`src/rtl/param_fifo_if.sv`:
```
// Handshake and status bundle for param_fifo: write/read requests, read data
// and occupancy/error flags.
interface param_fifo_if #(
  parameter int WIDTH = 8,
  parameter int DEPTH = 8
);
  logic                   clear;
  logic                   we;
  logic [WIDTH-1:0]       data;
  logic                   rd;
  logic [WIDTH-1:0]       dataout;
  logic                   dataout_valid;
  logic                   full;
  logic                   empty;
  logic                   almost_full;
  logic                   almost_empty;
  logic [$clog2(DEPTH):0] count;
  logic                   overflow;
  logic                   underflow;

  modport master (
    output clear, we, data, rd,
    input  dataout, dataout_valid, full, empty, almost_full, almost_empty,
           count, overflow, underflow
  );

  modport slave (
    input  clear, we, data, rd,
    output dataout, dataout_valid, full, empty, almost_full, almost_empty,
           count, overflow, underflow
  );
endinterface

```
`src/rtl/param_fifo.sv`:
```
// Single-clock synchronous FIFO with registered read data, occupancy count,
// almost-full/empty thresholds and sticky overflow/underflow flags.
module param_fifo #(
  parameter int WIDTH    = 8,
  parameter int DEPTH    = 8,
  parameter int AF_LEVEL = DEPTH - 2,
  parameter int AE_LEVEL = 2
) (
  input logic           clk,
  input logic           reset,
  param_fifo_if.slave   bus
);
  localparam int AW = $clog2(DEPTH);
  localparam int CW = AW + 1;

  logic [WIDTH-1:0] mem [DEPTH];
  logic [AW-1:0]    wr_ptr;
  logic [AW-1:0]    rd_ptr;
  logic [CW-1:0]    count_q;
  logic [WIDTH-1:0] dout_p1;
  logic             vld_p1;
  logic             ovf_q;
  logic             udf_q;
  logic             rd_acc;
  logic             wr_acc;

  // Flags decode only registered occupancy, never the live requests.
  assign bus.full         = (count_q == CW'(DEPTH));
  assign bus.empty        = (count_q == '0);
  assign bus.almost_full  = (count_q >= CW'(AF_LEVEL));
  assign bus.almost_empty = (count_q <= CW'(AE_LEVEL));
  assign bus.count        = count_q;
  assign bus.dataout      = dout_p1;
  assign bus.dataout_valid = vld_p1;
  assign bus.overflow     = ovf_q;
  assign bus.underflow    = udf_q;

  // A write at full is still taken when a read frees a slot the same cycle.
  always_comb begin
    rd_acc = bus.rd & ~bus.empty;
    wr_acc = bus.we & (~bus.full | rd_acc);
  end

  always_ff @(posedge clk) begin
    if (reset && !bus.clear && wr_acc) mem[wr_ptr] <= bus.data;
  end

  // Read stage: one register between accepted rd and dataout/dataout_valid.
  always_ff @(posedge clk or negedge reset) begin
    if (!reset) begin
      wr_ptr  <= '0;
      rd_ptr  <= '0;
      count_q <= '0;
      dout_p1 <= '0;
      vld_p1  <= 1'b0;
      ovf_q   <= 1'b0;
      udf_q   <= 1'b0;
    end else if (bus.clear) begin
      wr_ptr  <= '0;
      rd_ptr  <= '0;
      count_q <= '0;
      vld_p1  <= 1'b0;
      ovf_q   <= 1'b0;
      udf_q   <= 1'b0;
    end else begin
      vld_p1 <= rd_acc;
      if (rd_acc) begin
        dout_p1 <= mem[rd_ptr];
        rd_ptr  <= rd_ptr + 1'b1;
      end
      if (wr_acc) wr_ptr <= wr_ptr + 1'b1;
      if (wr_acc && !rd_acc)      count_q <= count_q + 1'b1;
      else if (rd_acc && !wr_acc) count_q <= count_q - 1'b1;
      if (bus.we && !wr_acc) ovf_q <= 1'b1;
      if (bus.rd && !rd_acc) udf_q <= 1'b1;
    end
  end
endmodule

```
`src/flat_wrapper.sv`:
```
// flat-port wrapper written by rule: the top's interface ports become plain ports
module param_fifo_flat 
#(
  parameter int WIDTH    = 8,
  parameter int DEPTH    = 8,
  parameter int AF_LEVEL = DEPTH - 2,
  parameter int AE_LEVEL = 2
)
  (clk, reset, bus_clear, bus_we, bus_data, bus_rd, bus_dataout, bus_dataout_valid, bus_full, bus_empty, bus_almost_full, bus_almost_empty, bus_count, bus_overflow, bus_underflow);
  param_fifo_if #(.WIDTH(WIDTH), .DEPTH(DEPTH)) bus_i ();
  input logic clk;
  input logic reset;
  input wire logic [$bits(bus_i.clear)-1:0] bus_clear;
  input wire logic [$bits(bus_i.we)-1:0] bus_we;
  input wire logic [$bits(bus_i.data)-1:0] bus_data;
  input wire logic [$bits(bus_i.rd)-1:0] bus_rd;
  output wire logic [$bits(bus_i.dataout)-1:0] bus_dataout;
  output wire logic [$bits(bus_i.dataout_valid)-1:0] bus_dataout_valid;
  output wire logic [$bits(bus_i.full)-1:0] bus_full;
  output wire logic [$bits(bus_i.empty)-1:0] bus_empty;
  output wire logic [$bits(bus_i.almost_full)-1:0] bus_almost_full;
  output wire logic [$bits(bus_i.almost_empty)-1:0] bus_almost_empty;
  output wire logic [$bits(bus_i.count)-1:0] bus_count;
  output wire logic [$bits(bus_i.overflow)-1:0] bus_overflow;
  output wire logic [$bits(bus_i.underflow)-1:0] bus_underflow;
  assign bus_i.clear = bus_clear;
  assign bus_i.we = bus_we;
  assign bus_i.data = bus_data;
  assign bus_i.rd = bus_rd;
  assign bus_dataout = bus_i.dataout;
  assign bus_dataout_valid = bus_i.dataout_valid;
  assign bus_full = bus_i.full;
  assign bus_empty = bus_i.empty;
  assign bus_almost_full = bus_i.almost_full;
  assign bus_almost_empty = bus_i.almost_empty;
  assign bus_count = bus_i.count;
  assign bus_overflow = bus_i.overflow;
  assign bus_underflow = bus_i.underflow;
  param_fifo #(.WIDTH(WIDTH), .DEPTH(DEPTH), .AF_LEVEL(AF_LEVEL), .AE_LEVEL(AE_LEVEL)) u_core (.clk(clk), .reset(reset), .bus(bus_i));
endmodule
```
`config.mk`:
```
export PLATFORM = asap7
export DESIGN_NAME = param_fifo_flat
export DESIGN_NICKNAME = d
export VERILOG_FILES = /design/src/rtl/param_fifo_if.sv /design/src/rtl/param_fifo.sv /design/src/flat_wrapper.sv
export SDC_FILE = /design/constraint.sdc
export NUM_CORES = 1
export LEC_CHECK = 0
export BUFFER_PORTS_ARGS = -buffer_cell BUFx2_ASAP7_75t_R
export CAP_MARGIN = 20
export CORE_MARGIN = 1
export CORE_UTILIZATION = 55
export CORNER = WC
export DETAILED_ROUTE_END_ITERATION = 16
export PLACE_DENSITY = 0.76
export SKIP_CTS_REPAIR_TIMING = 1
export SYNTH_ARGS = -nofsm -noshare
export SYNTH_HDL_FRONTEND = slang
export SYNTH_SLANG_ARGS = --single-unit
```
`constraint.sdc`:
```
# times in ps, capacitances in fF
create_clock -name clk -period 700 [get_ports clk]
set_clock_uncertainty 10 [all_clocks]
set_input_delay 35 -clock clk [delete_from_list [all_inputs] [get_ports clk]]
set_output_delay 35 -clock clk [all_outputs]
set_load 2 [all_outputs]
```
==> results of run 1 <==
[sequential cells by signal (all words and copies together), names as in the netlist]
signal                    flops
u_core.bus.count              4
u_core.bus.dataout            8
u_core.bus.dataout_valid      1
u_core.bus.overflow           1
u_core.bus.underflow          1
u_core.mem                   64
u_core.rd_ptr                 3
u_core.wr_ptr                 3
[synth_stat cells, drive strengths merged]
master	instances
AND2	9
AND3	13
AND4	11
AO21	46
AO31	1
AOI21	1
BUF	43
DFFASRHQN	21
DFFHQN	64
INV	56
NAND2	66
NAND3	3
NOR2	35
OA21	21
OA211	35
OAI21	19
OAI22	1
OR2	1
OR3	22
OR4	2
OR5	2
TIEHI	1
XNOR2	6
[cell type report]
type                    instances  area (µm²)
well taps                      78        2.27
repair buffers                 55        4.17
clock inverters                 2       0.394
tie cells                      21       0.919
inverters                      56        2.54
clock buffers                  14        2.17
flip-flops and latches         85        26.6
multi-input cells             294        28.9
fillers                       581        44.0
[worst max-delay path: stages (launching register included)]
cell and delay, ps:
DFFASRHQNx1 149, NAND3x2 66, OR3x2 53, AND4x1 164, NAND2x1 45, OAI21x1 20
[per-layer routing]
metal,wire length [µm],vias to the layer above
M7,0,-
M6,0,0
M5,22,0
M4,86,30
M3,526,163
M2,448,2234
M1,-,1635
[logic make-up (layout without fill, tap and decap cells)]
group / Yosys count / count (layout) / synth area share
AND/OR/NAND/NOR: 164 / 164 / 0.239
AO/OA/AOI/OAI: 124 / 124 / 0.206
buffers and inverters: 99 / 127 / 0.115
flip-flops: 85 / 85 / 0.424
XOR/XNOR: 6 / 6 / 0.0153
other: 1 / 21 / 0.000697
[layout by cell type (no fill, tap or decap), drive strengths merged, types with 3 or more instances in the layout]
cell type,n
AND2,9
AND3,13
AND4,11
AO21,46
BUF,69
DFFASRHQN,21
DFFHQN,64
INV,57
NAND2,66
NAND3,3
NOR2,35
OA21,21
OA211,35
OAI21,19
OR3,22
TIEHI,21
XNOR2,6
[per-stage QoR]
step	util	cells	hold WS (ps)
final	0.607	605	4.11
after global routing	0.607	605	0.857
after CTS	0.594	585	-53.6
after detailed placement	0.571	569	53.0
after global placement	0.571	569	51.2
after floorplan	-	499	-3.25
[final timing paths]
path                                           from               endpoint  slack [ps]  cells after the start
min in group asynchronous                     reset  u_core.bus.dataout[0]          10                      3
worst max-delay path            u_core.bus.count[0]       u_core.mem[2][6]         162                      5
worst min-delay path                    bus_data[6]       u_core.mem[1][6]           4                      3
worst max register to register  u_core.bus.count[0]       u_core.mem[2][6]         162                      5
worst min register to register     u_core.mem[3][7]       u_core.mem[3][7]          66                      1
max in group asynchronous                     reset       u_core.wr_ptr[2]         623                      3
[report_power, final]
group          total (µW)  leakage [µW]  internal [µW]  switching, µW
registers             188         0.253            161           27.3
logic                 164         0.447           93.4           70.4
clock network        88.9        0.0444           49.6           39.3
==> out/metrics.yaml, run 1 <==
drt:
  drt-initial-drc-count: 83
  detail_route.wl_per_cell_um: 1.79
  postRouteAntennaNets: 0
  wl_um: 1080
  vias: 4062
  dr.pass1.iters: 3
  via_per_inst: 6.71
  drc: 0
timing:
  tightest_slew_ps: 278
  final_max_slew_viol_count: 0
  clock.fmax_mhz: 1860
  relSlewSlack: 0.130
  worst_slack_ps: 162
  period_minus_slack_ps: 538
  fin_crit_sh: 0.769
  finalSetupViolCount: 0
  tns_ps: 0
  hold_viol_final: 0
  rsz0062_at_grt: "no"
logic_synthesis:
  seq_area_frac_synth: 0.424
  ys_warn_count: 1
  syn-instance-count: 479
  yosys_register_bits: 85
  synth_top_area_share: 0.297
  synth.area.top_cells: "DFFHQNx1, DFFASRHQNx1, NAND2x1, OA211x2, AO21x1"
  synth_area_um2: 62.8
  yosysUniqueCellTypes: 34
  avgSynthCellArea_um2: 0.131
  synth_top_cell_by_area: "DFFHQNx1"
floorplanning:
  boundaryPins: 32
  core_um2: 112
  start_util: 0.561
  dieArea_um2: 161
  dieWidth_um: 12.7
  num_rows: 39
  die_h_um: 12.7
placed_design:
  place_congestion: 0.534
  placed_area_um2: 64.0
  portBuffers: 31
  dp_slack_ps: 172
  hpwl_um: 716
clock_tree:
  clock-sinks: 85
  h-tree-depth: 3
  path_clk_slew_ps: 41
  tritoncts: "built"
  clock_tree.root_cell: "BUFx4"
  clk_latency_ps: 93
  cts_buffers: 9
  cts_buffer_depth: 2
cells_and_area:
  fin_area_um2: 68.0
  nNetsFinal: 535
  syn2layout_area_growth_pct: 8.31
  n_antenna_cell: 0
  drive_gt1_frac: 0.287
grt:
  overflow: 0
  grt_pass1_vias: 3590
  grt.total_usage: 0.0821
  grt_max_degree: 27
  use_m3: 0.159
  grt_pass1_wl_um: 1730
  use_m4: 0.0231
  grt-busiest-layer: "M2"
  gr-usage-m2: 0.201
worst_setup_path:
  crit_arrival_ps: 596
  crit_path_end_kind: "flop"
  start_kind: "flop"
  crit_required_ps: 758
  crit_type: "flop to flop"
  cp_max_fo: 16
power:
  power.leakage_uw: 0.744
  power_uw: 442
  pwr_density_cell_mw_per_mm2: 6490
  peakVddDrop_v: 0.00304
status:
  status: "completed"
worst_hold_path:
  holdCritPathClass: "primary input to flop"
flow_run:
  max-cap-violations: 0
Note: power is estimated with default switching activity, not from simulation.
==> inputs of run 2 (changes only) <==
clock period = 530 ps   (was 700 ps; I/O delays follow)
==> run 2 against run 1 <==
Compared with the run above: cell count up 3.1%; flip-flop and latch count unchanged; clock power up 2.4%; critical path type unchanged; largest cell class unchanged.
==> out/metrics.yaml, run 2 (same netlist as run 1, synthesis figures left out) <==
status:
  status: "completed"
floorplanning:
  dieArea_um2: 161
  start_util: 0.561
  num_rows: 39
  die_h_um: 12.7
  dieWidth_um: 12.7
  core_um2: 112
  boundaryPins: 32
clock_tree:
  cts_buffers: 9
  cts_buffer_depth: 2
  tritoncts: "built"
  h-tree-depth: 3
  path_clk_slew_ps: 40
  clk_latency_ps: 95
  clock-sinks: 85
  clock_tree.root_cell: "BUFx4"
cells_and_area:
  final_common_cell: "BUFx2"
  n_fill_cell: 588
  drive_gt1_frac: 0.311
  seq_area_um2: 26.6
  multi_input_area_um2: 28.9
  n_antenna_cell: 0
  nNetsFinal: 554
  largest_reg_flops: 64
  finalNonFillerCells: 624
  top_register: "u_core.mem"
  final_cell_mix: "BUFx2, NAND2x1, DFFHQNx1, INVx1, AO21x1"
  syn2layout_area_growth_pct: 9.52
power:
  p_sw_frac: 0.331
  pwr_density_cell_mw_per_mm2: 8150
  power.leakage_uw: 0.757
  p_clk_frac: 0.162
  pwr-share-comb: 0.403
  intPower_uw: 374
  power_uw: 561
  peakVddDrop_v: 0.00370
  power.switching_uw: 186
  seq_power_share: 0.435
worst_setup_path:
  crit_arrival_ps: 533
  cp_max_fo: 9
  start_kind: "flop"
  crit_type: "flop to flop"
  reg2reg_depth: 6
  crit_slowest_cell: "DFFASRHQNx1"
  crit_path_end_kind: "flop"
  r2r_end: "u_core.bus.dataout[2]"
  critPathLaunch: "u_core.bus.count[0]"
  ff2ff_setup_slack_ps: 56
  crit_required_ps: 589
  r2r_start: "u_core.bus.count[0]"
  crit_chain: "BUFx2, AND4x2, OR3x1, INVx5, AND3x1, AO21x1"
  cpPeakStageDelay_ps: 131
timing:
  rsz0062_at_grt: "no"
  clock.fmax_mhz: 2110
  finalSetupViolCount: 0
  fin_crit_sh: 0.895
  tns_ps: 0
  relSlewSlack: 0.449
  final_max_slew_viol_count: 0
  period_minus_slack_ps: 474
  hold_viol_final: 0
  holdWs_ps: 6.76
  tightest_slew_ps: 176
  worst_slack_ps: 55.9
drt:
  postRouteAntennaNets: 0
  via_per_inst: 6.56
  dr_wl_m3_um: 524
  dr.pass1.iters: 4
  drt-initial-drc-count: 124
  m4WireLength_um: 87
  vias: 4096
  detail_route.wl_per_cell_um: 1.75
  wl_um: 1090
  drc: 0
  m2Wirelength_um: 456
placed_design:
  place_congestion: 0.516
  dp_slack_ps: 60.7
  portBuffers: 31
  hpwl_um: 752
  dp.cells: 583
worst_hold_path:
  min_from: "bus_clear"
  hold_end: "u_core.wr_ptr[1]"
  whs_path_depth: 4
  holdCritPathClass: "primary input to flop"
grt:
  grt_pass1_wl_um: 1760
  grt_max_degree: 31
  grt.total_usage: 0.0840
  overflow: 0
  grt_pass1_vias: 3758
flow_run:
  max-cap-violations: 0
[run 2: cell types whose count changed in the layout (fill, tap and decap cells not counted), sizes merged]
cell / previous run / this run
BUF: 69 / 85
INV: 57 / 60
[run 2: worst max path at each step]
stage | end | cells past startpoint
5_1_grt | u_core.bus.dataout[7] | 6
4_1_cts | u_core.bus.dataout[6] | 6
2_1_floorplan | u_core.mem[7][6] | 8
3_5_place_dp | u_core.bus.dataout[6] | 6
3_3_place_gp | u_core.bus.dataout[7] | 6
6_report | u_core.bus.dataout[2] | 6
[run 2: metal layers]
| layer | part of all wire | track usage | vias to the layer above |
|---|---|---|---|
| M2 | 0.42 | 0.200 | 2221 |
| M4 | 0.080 | 0.0174 | 30 |
| M6 | 0 | 0 | 0 |
| M1 | - | - | 1673 |
| M7 | 0 | 0 | - |
| M5 | 0.022 | 0.0259 | 0 |
| M3 | 0.48 | 0.167 | 172 |
[run 2: power by group through the flow]
stage / logic [µW] / clock network, µW / registers (µW)
finish: 226 / 91.0 / 244
global route: 239 / 96.7 / 247
CTS: 224 / 92.2 / 244
detailed placement: 223 / 0 / 250
global placement: 221 / 0 / 250
floorplan: 201 / 0 / 244
[run 2: per-stage QoR]
step,utilization,cell area [µm²]
after CTS,0.598,67.0
after global routing,0.614,68.8
after global placement,0.581,65.0
final,0.614,68.8
after detailed placement,0.581,65.0
after floorplan,-,63.7
[run 2: final cells by class]
cell class,count,share of cell area
Multi-Input combinational cell,294,0.421
Sequential cell,85,0.387
Timing Repair Buffer,74,0.0810
Inverter,56,0.0369
Tap cell,78,0.0331
Clock buffer,11,0.0174
Tie cell,21,0.0134
Clock inverter,5,0.0106
[run 2: critical path: cells and delay by family, from the launching register on]
kind,cells,cell delay (ps)
and+or+nand+nor,3,180
AOI/OAI and AO/OA,1,28
buffers and inverters,2,96
DFF,1,131
==> inputs of run 3 (changes only) <==
CORE_UTILIZATION = 60   (was 55)
PLACE_DENSITY = 0.82   (was 0.76)
==> run 3 against run 2 <==
Compared with the run above: first-iteration DRC count is 2.4% lower; worst hold slack worse by 2.3 ps; critical path depth is 1 higher; register-to-register slack worse by 24 ps; non-clock buffer count is 14 higher; routed wire length is 2.0% higher; global-route usage is 0.61 points higher; total power is 0.18% lower; cell count is 1.6% higher.
==> out/metrics.yaml, run 3 (same netlist as run 1, synthesis figures left out) <==
status:
  status: "completed"
timing:
  clock.fmax_mhz: 2010
  final_max_slew_viol_count: 0
  tightest_slew_ps: 239
  fin_crit_sh: 0.940
  worst_slack_ps: 31.7
  rsz0062_at_grt: "no"
  tns_ps: 0
  period_minus_slack_ps: 498
  relSlewSlack: 0.253
  hold_viol_final: 0
  finalSetupViolCount: 0
power:
  pwr_density_cell_mw_per_mm2: 8000
  power.switching_uw: 196
  intPower_uw: 363
  seq_power_share: 0.437
  power.leakage_uw: 0.764
  p_clk_frac: 0.155
  pwr-share-comb: 0.408
  power_uw: 560
  p_sw_frac: 0.349
  peakVddDrop_v: 0.00398
floorplanning:
  die_h_um: 12.2
  num_rows: 37
  start_util: 0.619
  core_um2: 101
  boundaryPins: 32
  dieWidth_um: 12.2
  dieArea_um2: 150
cells_and_area:
  final_common_cell: "BUFx2"
  drive_gt1_frac: 0.329
  n_antenna_cell: 0
  syn2layout_area_growth_pct: 11.5
  fin_util: 0.690
  finalNonFillerCells: 634
  largest_reg_flops: 64
  final_cell_mix: "BUFx2, NAND2x1, DFFHQNx1, INVx1, AO21x1"
  top_register: "u_core.mem"
  nNetsFinal: 568
clock_tree:
  cts_buffers: 9
  path_clk_slew_ps: 80
  h-tree-depth: 3
  clock_tree.root_cell: "BUFx2"
  cts_buffer_depth: 2
  clk_latency_ps: 108
  clock-sinks: 85
  tritoncts: "built"
drt:
  via_per_inst: 6.69
  drc: 0
  drt-initial-drc-count: 121
  detail_route.wl_per_cell_um: 1.76
  wl_um: 1120
  vias: 4241
  postRouteAntennaNets: 0
  dr.pass1.iters: 4
worst_setup_path:
  crit_path_end_kind: "flop"
  crit_type: "flop to flop"
  cp_max_fo: 16
  endpoint: "u_core.mem[6][4]"
  crit_arrival_ps: 578
  r2r_start: "u_core.bus.count[0]"
  reg2reg_depth: 7
  critPathLaunch: "u_core.bus.count[0]"
  r2r_end: "u_core.mem[6][4]"
  ff2ff_setup_slack_ps: 32
  start_kind: "flop"
  crit_required_ps: 610
grt:
  grt_pass1_wl_um: 1750
  grt_max_degree: 67
  overflow: 0
  grt.total_usage: 0.0901
  grt_pass1_vias: 3763
placed_design:
  dp.cells: 577
  dp_slack_ps: 60.2
  portBuffers: 31
  place_congestion: 0.534
  hpwl_um: 736
worst_hold_path:
  min_from: "bus_data[2]"
  holdCritPathClass: "primary input to flop"
flow_run:
  max-cap-violations: 0
==> run 3: worst min-delay path by stage <==
stage                               end  slack [ps]  cells after the start
floorplan           u_core.bus.count[0]         -12                      0
global placement       u_core.wr_ptr[1]          16                      1
detailed placement     u_core.wr_ptr[1]          16                      1
CTS                    u_core.wr_ptr[1]        -110                      1
global route           u_core.mem[5][2]       -0.07                      4
finish                 u_core.mem[4][2]           4                      4
==> run 3: metrics by stage <==
step | cell area [µm²] | hold slack [ps]
2_1_floorplan | 63.7 | -11.7
3_3_place_gp | 64.7 | 15.9
3_5_place_dp | 64.7 | 16.3
4_1_cts | 67.0 | -110
5_1_grt | 70.0 | -0.0697
6_report | 70.0 | 4.49
==> run 3: power groups by stage <==
stage               Clock [µW]  Sequential, µW  Combinational [µW]
finish                    86.8             245                 228
floorplan                    0             244                 201
CTS                       86.8             245                 222
global placement             0             249                 219
detailed placement           0             250                 221
global route              92.2             248                 241
==> run 3: cell type report <==
| class | count | area [µm²] |
|---|---|---|
| fill | 505 | 31.4 |
| clock inverter | 7 | 1.69 |
| sequential | 85 | 26.6 |
| tie | 21 | 0.919 |
| inverter | 56 | 2.54 |
| timing repair buffer | 88 | 6.49 |
| multi-input combinational | 294 | 28.9 |
| tap | 74 | 2.16 |
| clock buffer | 9 | 0.656 |
==> run 3: per-layer routing <==
layer	up-vias	track usage	wire length (µm)
M7	-	0	0
M6	0	0	0
M5	0	0.0196	21
M4	32	0.0211	120
M3	254	0.182	550
M2	2254	0.216	423
M1	1701	-	-
==> run 3: critical path: stages, from the launching register on <==
cell,delay (ps)
DFFASRHQNx1,146
AND3x2,52
AO31x2,41
OR5x1,74
BUFx2,66
NAND2x1,30
OA21x2,35
BUFx2,26
